**src/rtl/img_ctrl_pkg.sv**
```systemverilog
// img_ctrl_pkg: shared state encoding, default counter width and report-word layout
// for the image count controller.
package img_ctrl_pkg;
    localparam int CNT_W_DEF = 16;
    localparam int FIELD_W = 16;
    localparam int NAV_LSB = 16;
    localparam int SCI_LSB = 0;
    typedef enum logic [1:0] {IDLE, SNAP, PRESENT, CLEAR} state_t;
endpackage

```
**src/rtl/img_class_counter.sv**
```systemverilog
// img_class_counter: saturating up/down image counter for one class.
// Adds are gated by add_en; an add refused by add_en is flagged as rejected.
module img_class_counter #(
    parameter int W = 16
) (
    input  logic         clk,
    input  logic         rst_n,
    input  logic         add,
    input  logic         add_en,
    input  logic         remove,
    input  logic         clear,
    output logic [W-1:0] cnt,
    output logic [W-1:0] cnt_next,
    output logic         rejected
);
    logic add_ok;
    assign add_ok = add & add_en;
    assign rejected = add & ~add_en;
    always_comb
        cnt_next = clear ? '0 :
                   (add_ok & ~remove & ~&cnt) ? cnt + W'(1) :
                   (remove & ~add_ok & |cnt) ? cnt - W'(1) : cnt;
    always_ff @(posedge clk)
        if (!rst_n) cnt <= '0;
        else cnt <= cnt_next;
endmodule

```
**src/rtl/img_count_ctrl.sv**
```systemverilog
// img_count_ctrl: tracks nav/science image counts, reports them as a 32-bit word
// with a valid/ack handshake, and clears them on request.
module img_count_ctrl
    import img_ctrl_pkg::*;
#(
    parameter int CNT_W = CNT_W_DEF,
    parameter int MAX_STORED = 1024
) (
    input  logic        clk,
    input  logic        rst_n,
    input  logic        nav_img_added,
    input  logic        science_img_added,
    input  logic        nav_img_removed,
    input  logic        science_img_removed,
    input  logic        start_flush_numimg_reg,
    input  logic        numimg_ack,
    input  logic        clear_numimg_req,
    output logic [31:0] out_numimg_reg,
    output logic        out_valid_numimg_reg,
    output logic        store_full,
    output logic [7:0]  dropped_cnt
);
    state_t state, state_nx;
    logic pend, pend_nx, clr, nav_rej, sci_rej;
    logic [CNT_W-1:0] nav, sci, nav_nx, sci_nx;
    logic [CNT_W:0] sum_nx;
    logic [8:0] drop_sum;
    logic [31:0] snap_word;

    assign clr = state == CLEAR;

    img_class_counter #(.W(CNT_W)) u_nav (
        .clk(clk), .rst_n(rst_n), .add(nav_img_added), .add_en(~store_full),
        .remove(nav_img_removed), .clear(clr), .cnt(nav), .cnt_next(nav_nx), .rejected(nav_rej)
    );

    img_class_counter #(.W(CNT_W)) u_sci (
        .clk(clk), .rst_n(rst_n), .add(science_img_added), .add_en(~store_full),
        .remove(science_img_removed), .clear(clr), .cnt(sci), .cnt_next(sci_nx), .rejected(sci_rej)
    );

    assign sum_nx = {1'b0, nav_nx} + {1'b0, sci_nx};
    assign drop_sum = {1'b0, dropped_cnt} + 9'(nav_rej) + 9'(sci_rej);
    assign out_valid_numimg_reg = state == PRESENT;

    // Snapshot takes next-state counts so events in the SNAP cycle are included
    always_comb begin
        snap_word = '0;
        snap_word[NAV_LSB +: FIELD_W] = FIELD_W'(nav_nx);
        snap_word[SCI_LSB +: FIELD_W] = FIELD_W'(sci_nx);
    end

    always_comb begin
        state_nx = state;
        pend_nx = pend | clear_numimg_req;
        case (state)
            IDLE:
                if (start_flush_numimg_reg) state_nx = SNAP;
                else if (clear_numimg_req | pend) begin
                    state_nx = CLEAR;
                    pend_nx = 1'b0;
                end
            SNAP: state_nx = PRESENT;
            PRESENT:
                if (numimg_ack) begin
                    state_nx = pend_nx ? CLEAR : IDLE;
                    pend_nx = 1'b0;
                end
            default: begin
                state_nx = IDLE;
                pend_nx = clear_numimg_req;
            end
        endcase
    end

    always_ff @(posedge clk)
        if (!rst_n) begin
            state <= IDLE;
            pend <= 1'b0;
            out_numimg_reg <= '0;
            store_full <= 1'b0;
            dropped_cnt <= '0;
        end else begin
            state <= state_nx;
            pend <= pend_nx;
            store_full <= 32'(sum_nx) >= 32'(MAX_STORED);
            dropped_cnt <= clr ? '0 : drop_sum[8] ? 8'hFF : drop_sum[7:0];
            if (state == SNAP) out_numimg_reg <= snap_word;
        end
endmodule

```
**config.mk**
```make
export PLATFORM = asap7
export DESIGN_NAME = img_count_ctrl
export DESIGN_NICKNAME = d
export VERILOG_FILES = /design/src/rtl/img_ctrl_pkg.sv /design/src/rtl/img_class_counter.sv /design/src/rtl/img_count_ctrl.sv
export SDC_FILE = /design/constraint.sdc
export NUM_CORES = 1
export LEC_CHECK = 0
export BUFFER_PORTS_ARGS = -buffer_cell BUFx2_ASAP7_75t_R
export CAP_MARGIN = 20
export CORE_UTILIZATION = 35
export CORNER = WC
export CTS_BUF_LIST = BUFx2_ASAP7_75t_R
export DETAILED_ROUTE_END_ITERATION = 10
export GPL_TIMING_DRIVEN = 0
export HOLD_SLACK_MARGIN = 6.0
export PLACE_DENSITY = 0.61
export SLEW_MARGIN = 20
export SYNTH_ARGS = -nofsm -noshare
export SYNTH_HDL_FRONTEND = slang
export SYNTH_SLANG_ARGS = --single-unit
```
**constraint.sdc**
```tcl
# times in ps, capacitances in fF
create_clock -name clk -period 1330 [get_ports clk]
set_input_delay 66.5 -clock clk [delete_from_list [all_inputs] [get_ports clk]]
set_output_delay 66.5 -clock clk [all_outputs]
set_load 1 [all_outputs]
```
==> out/results.ini, run 1 <==
[logic_synthesis]
synth_flop_cell=DFFHQNx1
yosysMostFrequentCell=DFFHQNx1
synth_fa_ha_area_share_pct=1.137
synthesis.instances=733
postSynthAreaPerCell_sq_um=0.1189
post_synth_and_or_nand_nor_area_fraction_pct=32.93
synth_top_cells_by_count=DFFHQNx1 (76), INVx1 (68), BUFx2 (61)
synth_fp_nets=743
synth_area_leaders=DFFHQNx1 (25%), AND2x2 (6.0%), AO21x1 (5.5%), OA211x2 (5.5%), BUFx2 (5.1%)
synth_seq_area_share_pct=25.42
synth_seq_cells=76
synth_compound_area_share_pct=27.51
synth_area_sq_um=87.19
yosysWarnings=1
ys_async_sr_fraction_pct=0
synth.top_cell.area_share_pct=25.42
synth_top_area_cell=DFFHQNx1
synth_cell_types=43
synth_xor_xnor_area_share_pct=3.328
synth_comb_area_leader=simple AND/OR/NAND/NOR gates

[power_and_ir_drop]
ir_drop_mv=0.9510
clock_power_share_pct=7.4
powerDensity_nw_per_um2=4159
swShare_pct=46.87
combPwrFrac_pct=70.7
p_seq_share_pct=21.9
p_leak_nw=1262
p_switching_mw=0.1866
p_int_mw=0.2102

[worst_setup_path]
regToRegStartpoint=u_sci.cnt[1]
worstSetupPathType=reg2reg
r2r-end=store_full
ff2ff_path_depth=14
cp.required_ps=1413
cp_data_arrival_time_ps=957
start_kind=flop
rrSetupSlack_ps=456
worstSetupEndpointType=flop
crit_fanout=8

[final_layout]
nets=804
largest_register_ffs=32
fin_area_sq_um=95.70
final_cells=915
multiInputGateArea_sq_um=56.59
insertedDiodeCount=0
area.sequential_sq_um=22.16
area_growth_pct=9.766
drive_gt1_share_pct=40.05
nFillCells=1319

[floorplan]
die_y_microns=17.78
start_util_pct=35.43
ios=51
die_w_microns=17.78
rows=58
die_area_sq_um=316.2
core-area_sq_um=246.1

[min_path]
hold_path_depth=4
worstHoldEndpoint=pend
hp-class=in2reg
hp-start=numimg_ack

[detailed_routing]
antenna_left=0
wl_per_cell_microns=2.302
wirelength_microns=2106
vias=6915
dr.pass1.iters=4
drt_iter0_markers=156
drc=0
via_per_inst=7.557

[placed_design]
io_buffers=48
dp.cells=897
place_congestion=0.6041
placed_area_sq_um=94.07
post-dp-hpwl_microns=1645

[sta]
finalMaxSlewViolations=0
min_period_ps=874.0
rsz0062_at_grt=no
max_slew_margin_pct=57.11
tightestPinTransition_ps=137.2
clock.fmax_mhz=1144
hold_viol=0
finalCritPeriodShare_pct=65.72
tns_ps=0
setup_viol=0
finClkSkew_ps=13.46

[clocking]
clockBufferDepth=2
h-tree-depth=3
cts_resized=0
cts_tree=built
cts.sinks=76
root_buffer=BUFx2
cts_buffers=9
worstSkewPairLatency_ps=108
clk_pin_slew_ps=71

[global_routing]
grt_usage_pct=7.912
grt_pass1_vias=6067
grt_pass1_wl_microns=3202
grt_max_degree=15
overflow=0

[status]
status=finished clean

[flow_run]
max-cap-violations=0

## per-stage QoR
stage / total power [mW] / utilization, % / hold WS (ps) / setup WS (ps)
after CTS: 0.3975 / 38.89 / 11.60 / 458.5
after global routing: 0.4134 / 38.89 / 8.299 / 427.0
after floorplan: 0.3260 / - / 84.38 / 548.8
final: 0.3980 / 38.89 / 17.34 / 456.0
after detailed placement: 0.3690 / 38.23 / 87.86 / 474.3
after global placement: 0.3688 / 38.23 / 87.11 / 474.6
## area by class of cell
class | count | area share, %
inverters | 68 | 3.108
clock buffers | 9 | 0.6856
clock inverters | 7 | 0.8684
well taps | 116 | 3.534
repair buffers | 50 | 3.809
multi-input cells | 519 | 59.13
plain buffers | 70 | 5.713
flip-flops and latches | 76 | 23.16
## critical path: stages, from the launching register on
cell	delay, ps
DFFHQNx1	123
OR5x1	81
BUFx6f	39
NOR3x2	38
AO21x1	53
AO32x1	75
AOI211x1	70
NOR3x1	41
AND3x1	45
BUFx3	38
AND3x1	48
AO221x1	56
AND4x1	50
OR5x1	38
OA31x2	49
## cell usage in the layout (no fill, tap or decap), types with 4 or more instances in the layout
| cell type | netlist | routed |
|---|---|---|
| XOR2x2 | 8 | 8 |
| NAND3x1 | 15 | 15 |
| XNOR2x2 | 9 | 9 |
| AOI21x1 | 24 | 24 |
| AND3x1 | 35 | 35 |
| BUFx6f | 4 | 4 |
| AND5x1 | 7 | 7 |
| OR5x1 | 4 | 4 |
| DFFHQNx1 | 76 | 76 |
| OR3x1 | 33 | 33 |
| OR2x2 | 19 | 19 |
| OR4x1 | 14 | 14 |
| MAJx2 | 6 | 6 |
| OAI21x1 | 21 | 21 |
| NOR3x1 | 11 | 11 |
| INVx1 | 68 | 68 |
| AOI211x1 | 8 | 8 |
| NOR2x1 | 23 | 23 |
| BUFx3 | 5 | 5 |
| OA21x2 | 20 | 20 |
| AO211x2 | 5 | 5 |
| AND2x2 | 60 | 60 |
| OA211x2 | 41 | 41 |
| NAND2x1 | 35 | 35 |
| BUFx2 | 61 | 120 |
| AO32x1 | 14 | 14 |
| AND4x1 | 27 | 27 |
| AO21x1 | 55 | 55 |
## power by group through the flow
stage / logic (mW) / registers (mW) / clock network, mW
after global placement: 0.279 / 0.0896 / 0
final: 0.282 / 0.0872 / 0.0293
after global routing: 0.294 / 0.0881 / 0.0316
after CTS: 0.281 / 0.0871 / 0.0297
after detailed placement: 0.279 / 0.0896 / 0
after floorplan: 0.238 / 0.0880 / 0
## kinds of logic after synthesis
logic type	after synthesis
xor gates and xnor gates	18
buffers and inverters	138
AOI/OAI and AO/OA	204
and+or+nand+nor	290
DFF	76
adders and majority gates	7
## how the worst max path moves through the flow
stage | to | slack [ps] | startpoint | cells after the start
floorplan | store_full | 549 | u_sci.cnt[4] | 13
global placement | store_full | 475 | u_sci.cnt[4] | 14
detailed placement | store_full | 474 | u_sci.cnt[4] | 14
CTS | store_full | 458 | u_sci.cnt[1] | 14
global route | store_full | 427 | u_sci.cnt[1] | 14
finish | store_full | 456 | u_sci.cnt[1] | 14
## metal layers
layer / up-vias / track usage [%] / routed length (microns)
M7: - / 0 / 0
M5: 0 / 1.826 / 51
M3: 329 / 16.23 / 1054
M2: 3810 / 18.84 / 872
M4: 58 / 1.447 / 128
M6: 0 / 0 / 0
M1: 2718 / - / -
## repair_timing
item	4_1_cts	5_1_grt
hold buffers	2	0
setup buffers	0	0
endpoints found under the hold margin	2	0
endpoints found under the setup margin	0	0
Power figures use the tool's default switching activity.
==> run 2, diff against run 1 <==
- ABC_AREA: not set -> 1
- clock period: 1330 -> 910 ps (I/O delays scaled with it)
==> run 2 against run 1 <==
Via count is 5.6% higher; clock skew decreased by 3.5 ps; critical path depth is 4 higher; sequential power increased by 62%; register-to-register slack worse by 360 ps; global-route usage down 0.36 points; clock power grew 37%; count of clock-buffer cells in the layout stayed put; non-clock buffer count fell by 23; final cell count up 23%; sequential share of layout area shrank 3.4 points; largest cell class unchanged.
==> out/results.ini, run 2 <==
[logic_synthesis]
synth_top_cells_by_count=INVx1 (139), NAND2x1 (135), NOR2x1 (126)
synth_flop_cell=DFFHQNx1
ys_async_sr_fraction_pct=0  ; unchanged
synth_xor_xnor_area_share_pct=6.516  ; +3.2 points
yosysMostFrequentCell=INVx1
synth_fp_nets=938  ; +26%
synth_cell_types=35  ; -19%
synth_area_sq_um=103.4  ; +19%
synth.top_cell.area_share_pct=21.44  ; -4.0 points
synth_compound_area_share_pct=26.93  ; -0.58 points
synth_seq_cells=76  ; unchanged
synth_comb_area_leader=simple AND/OR/NAND/NOR gates
synthesis.instances=928  ; +27%
synth_top_area_cell=DFFHQNx1
synth_fa_ha_area_share_pct=0.3244  ; -0.81 points
synth_area_leaders=DFFHQNx1 (21%), NAND2x1 (11%), NOR2x1 (11%), AOI21x1 (10%), OAI21x1 (8.2%)
yosysWarnings=1  ; unchanged
postSynthAreaPerCell_sq_um=0.1114  ; -6.4%
post_synth_and_or_nand_nor_area_fraction_pct=34.72  ; +1.8 points
synth_seq_area_share_pct=21.44  ; -4.0 points

[final_layout]
multiInputGateArea_sq_um=70.80  ; +25%
final_cells=1122  ; +23%
final_common_cell=INVx1
area.sequential_sq_um=22.16  ; unchanged
largest_register_ffs=32  ; unchanged
insertedDiodeCount=0  ; unchanged
nFillCells=1482  ; +12%
nets=1001  ; +25%
drive_gt1_share_pct=27.61  ; -12 points
area_growth_pct=8.350
fin_area_sq_um=112.0  ; +17%
final_cell_mix=INVx1 (139), NAND2x1 (135), NOR2x1 (126)

[min_path]
hp-class=in2reg
hp-start=rst_n
hold_path_depth=4  ; unchanged
worstHoldEndpoint=out_numimg_reg[4]

[power_and_ir_drop]
ir_drop_mv=1.680  ; +77%
finalPower_mw=0.8327  ; +110%
p_leak_nw=1356  ; +7.5%
powerDensity_nw_per_um2=7435  ; +79%

[detailed_routing]
drt_iter0_markers=46  ; -71%
wl_per_cell_microns=2.002  ; -13%
antenna_left=0  ; unchanged
via_per_inst=6.508  ; -14%
dr.pass1.iters=3  ; -1
route.m4.wl_microns=107  ; -16%
wirelength_microns=2246  ; +6.6%
vias=7302  ; +5.6%
drc=0  ; unchanged
wl_m2_microns=978  ; +12%
dr_wl_m3_microns=1118  ; +6.1%

[status]
status=finished clean

[floorplan]
start_util_pct=35.50  ; +0.071 points
core-area_sq_um=291.2  ; +18%
die_area_sq_um=368.1  ; +16%
rows=63  ; +8.6%
die_y_microns=19.19  ; +7.9%
ios=51  ; unchanged
die_w_microns=19.19  ; +7.9%

[placed_design]
place_congestion=0.5521  ; -8.6%
io_buffers=50  ; +4.2%
dp.cells=1104  ; +23%
post-dp-hpwl_microns=1831  ; +11%
placed_area_sq_um=110.7  ; +18%

[global_routing]
grt_usage_pct=7.555  ; -0.36 points
grt_pass1_vias=6724  ; +11%
overflow=0  ; unchanged
grt_pass1_wl_microns=3457  ; +8.0%
grt_max_degree=14  ; -1

[worst_setup_path]
regToRegStartpoint=u_sci.cnt[0]
worstSetupEndpointType=flop
ff2ff_path_depth=18  ; +4
start_kind=flop
cp_slowest_cell=DFFHQNx1
cp.required_ps=990  ; -423 ps
cpLargestDelayFamily=simple AND/OR/NAND/NOR gates
worst-path-stages=18  ; +4
rrSetupSlack_ps=94  ; -362 ps
worstSetupPathType=reg2reg
cp_cell_sequence=NAND2x2 -> NOR2x2 -> AND2x4 -> AOI21x1 -> AOI21x1 -> OAI21x1 -> NAND2x1 -> NOR2x2 -> NOR2x2 -> OAI21x1 -> NOR2x2 -> NAND2x1 -> NOR2x1 -> OAI21x1 -> NAND2x1 -> NAND2x1 -> NOR2x1 -> AOI21x1
path_buf_inv=0  ; -2
r2r-end=store_full
cp_data_arrival_time_ps=896  ; -60 ps
crit_fanout=9  ; +1
max_stage_delay_ps=129  ; +6 ps

[clocking]
worstSkewPairLatency_ps=105  ; -3 ps
cts_tree=built
clk_pin_slew_ps=63  ; -8 ps
clockBufferDepth=2  ; unchanged
cts.sinks=76  ; unchanged
cts_buffers=9  ; unchanged
root_buffer=BUFx2
h-tree-depth=3  ; unchanged

[sta]
max_slew_margin_pct=36.93  ; -20 points
min_period_ps=816.4  ; -57.66 ps
tns_ps=0  ; unchanged
finalCritPeriodShare_pct=89.71  ; +24 points
rsz0062_at_grt=no
clock.fmax_mhz=1225  ; +7.1%
setup_viol=0  ; unchanged
finalMaxSlewViolations=0  ; unchanged
finClkSkew_ps=9.928  ; -3.531 ps
hold_viol=0  ; unchanged
tightestPinTransition_ps=201.8  ; +64.59 ps

[flow_run]
max-cap-violations=0  ; unchanged

[run 2: power breakdown]
part,internal (mW),total [mW],leakage (nW),switching [mW]
Sequential,0.119,0.141,204,0.0215
Clock,0.0104,0.0400,15.9,0.0295
Combinational,0.247,0.652,1140,0.404
[run 2: layer usage]
layer | up-vias | GRT usage (%) | share of wire (%)
M2 | 3982 | 17.70 | 44
M5 | 0 | 1.496 | 1.8
M7 | - | 0 | 0
M4 | 48 | 1.634 | 4.8
M1 | 3040 | - | -
M3 | 232 | 15.70 | 50
M6 | 0 | 0 | 0
[run 2: tightest hold or removal path, cell delays in order]
cell	delay, ps
BUFx2	29
INVx2	33
AO21x1	34
AOI21x1	12
[run 2: cells by family after synthesis]
kind of cell	Yosys count
and+or+nand+nor	370
AOI/OAI and AO/OA	248
buffers and inverters	190
DFF	76
xor gates and xnor gates	42
adders and majority gates	2
[run 2: worst max-delay path by stage]
stage                      start    endpoint
CTS                 u_sci.cnt[0]  store_full
global route        u_sci.cnt[0]  store_full
finish              u_sci.cnt[0]  store_full
global placement    u_sci.cnt[0]  store_full
floorplan           u_sci.cnt[0]  store_full
detailed placement  u_sci.cnt[0]  store_full
[run 2: final cells by class]
type	count	share of cell area, %
Multi-Input combinational cell	662	63.21
Clock buffer	9	0.5858
Tap cell	126	3.280
Sequential cell	76	19.79
Clock inverter	7	0.4556
Timing Repair Buffer	52	3.385
Buffer	45	3.541
Inverter	145	5.754
[run 2: through the flow]
stage	utilization [%]	hold slack [ps]	setup WS (ps)
after floorplan	-	81.66	181.5
after global placement	38.02	86.85	118.5
after detailed placement	38.02	86.78	111.6
after CTS	38.44	10.30	94.85
after global routing	38.47	6.869	60.41
final	38.47	18.73	93.65
[run 2: what timing repair did]
item                                    in CTS  in global routing
endpoints found under the hold margin        1                  1
endpoints found under the setup margin       0                  0
gates resized for setup                      0                  0
hold buffers                                 1                  1
setup buffers                                0                  0
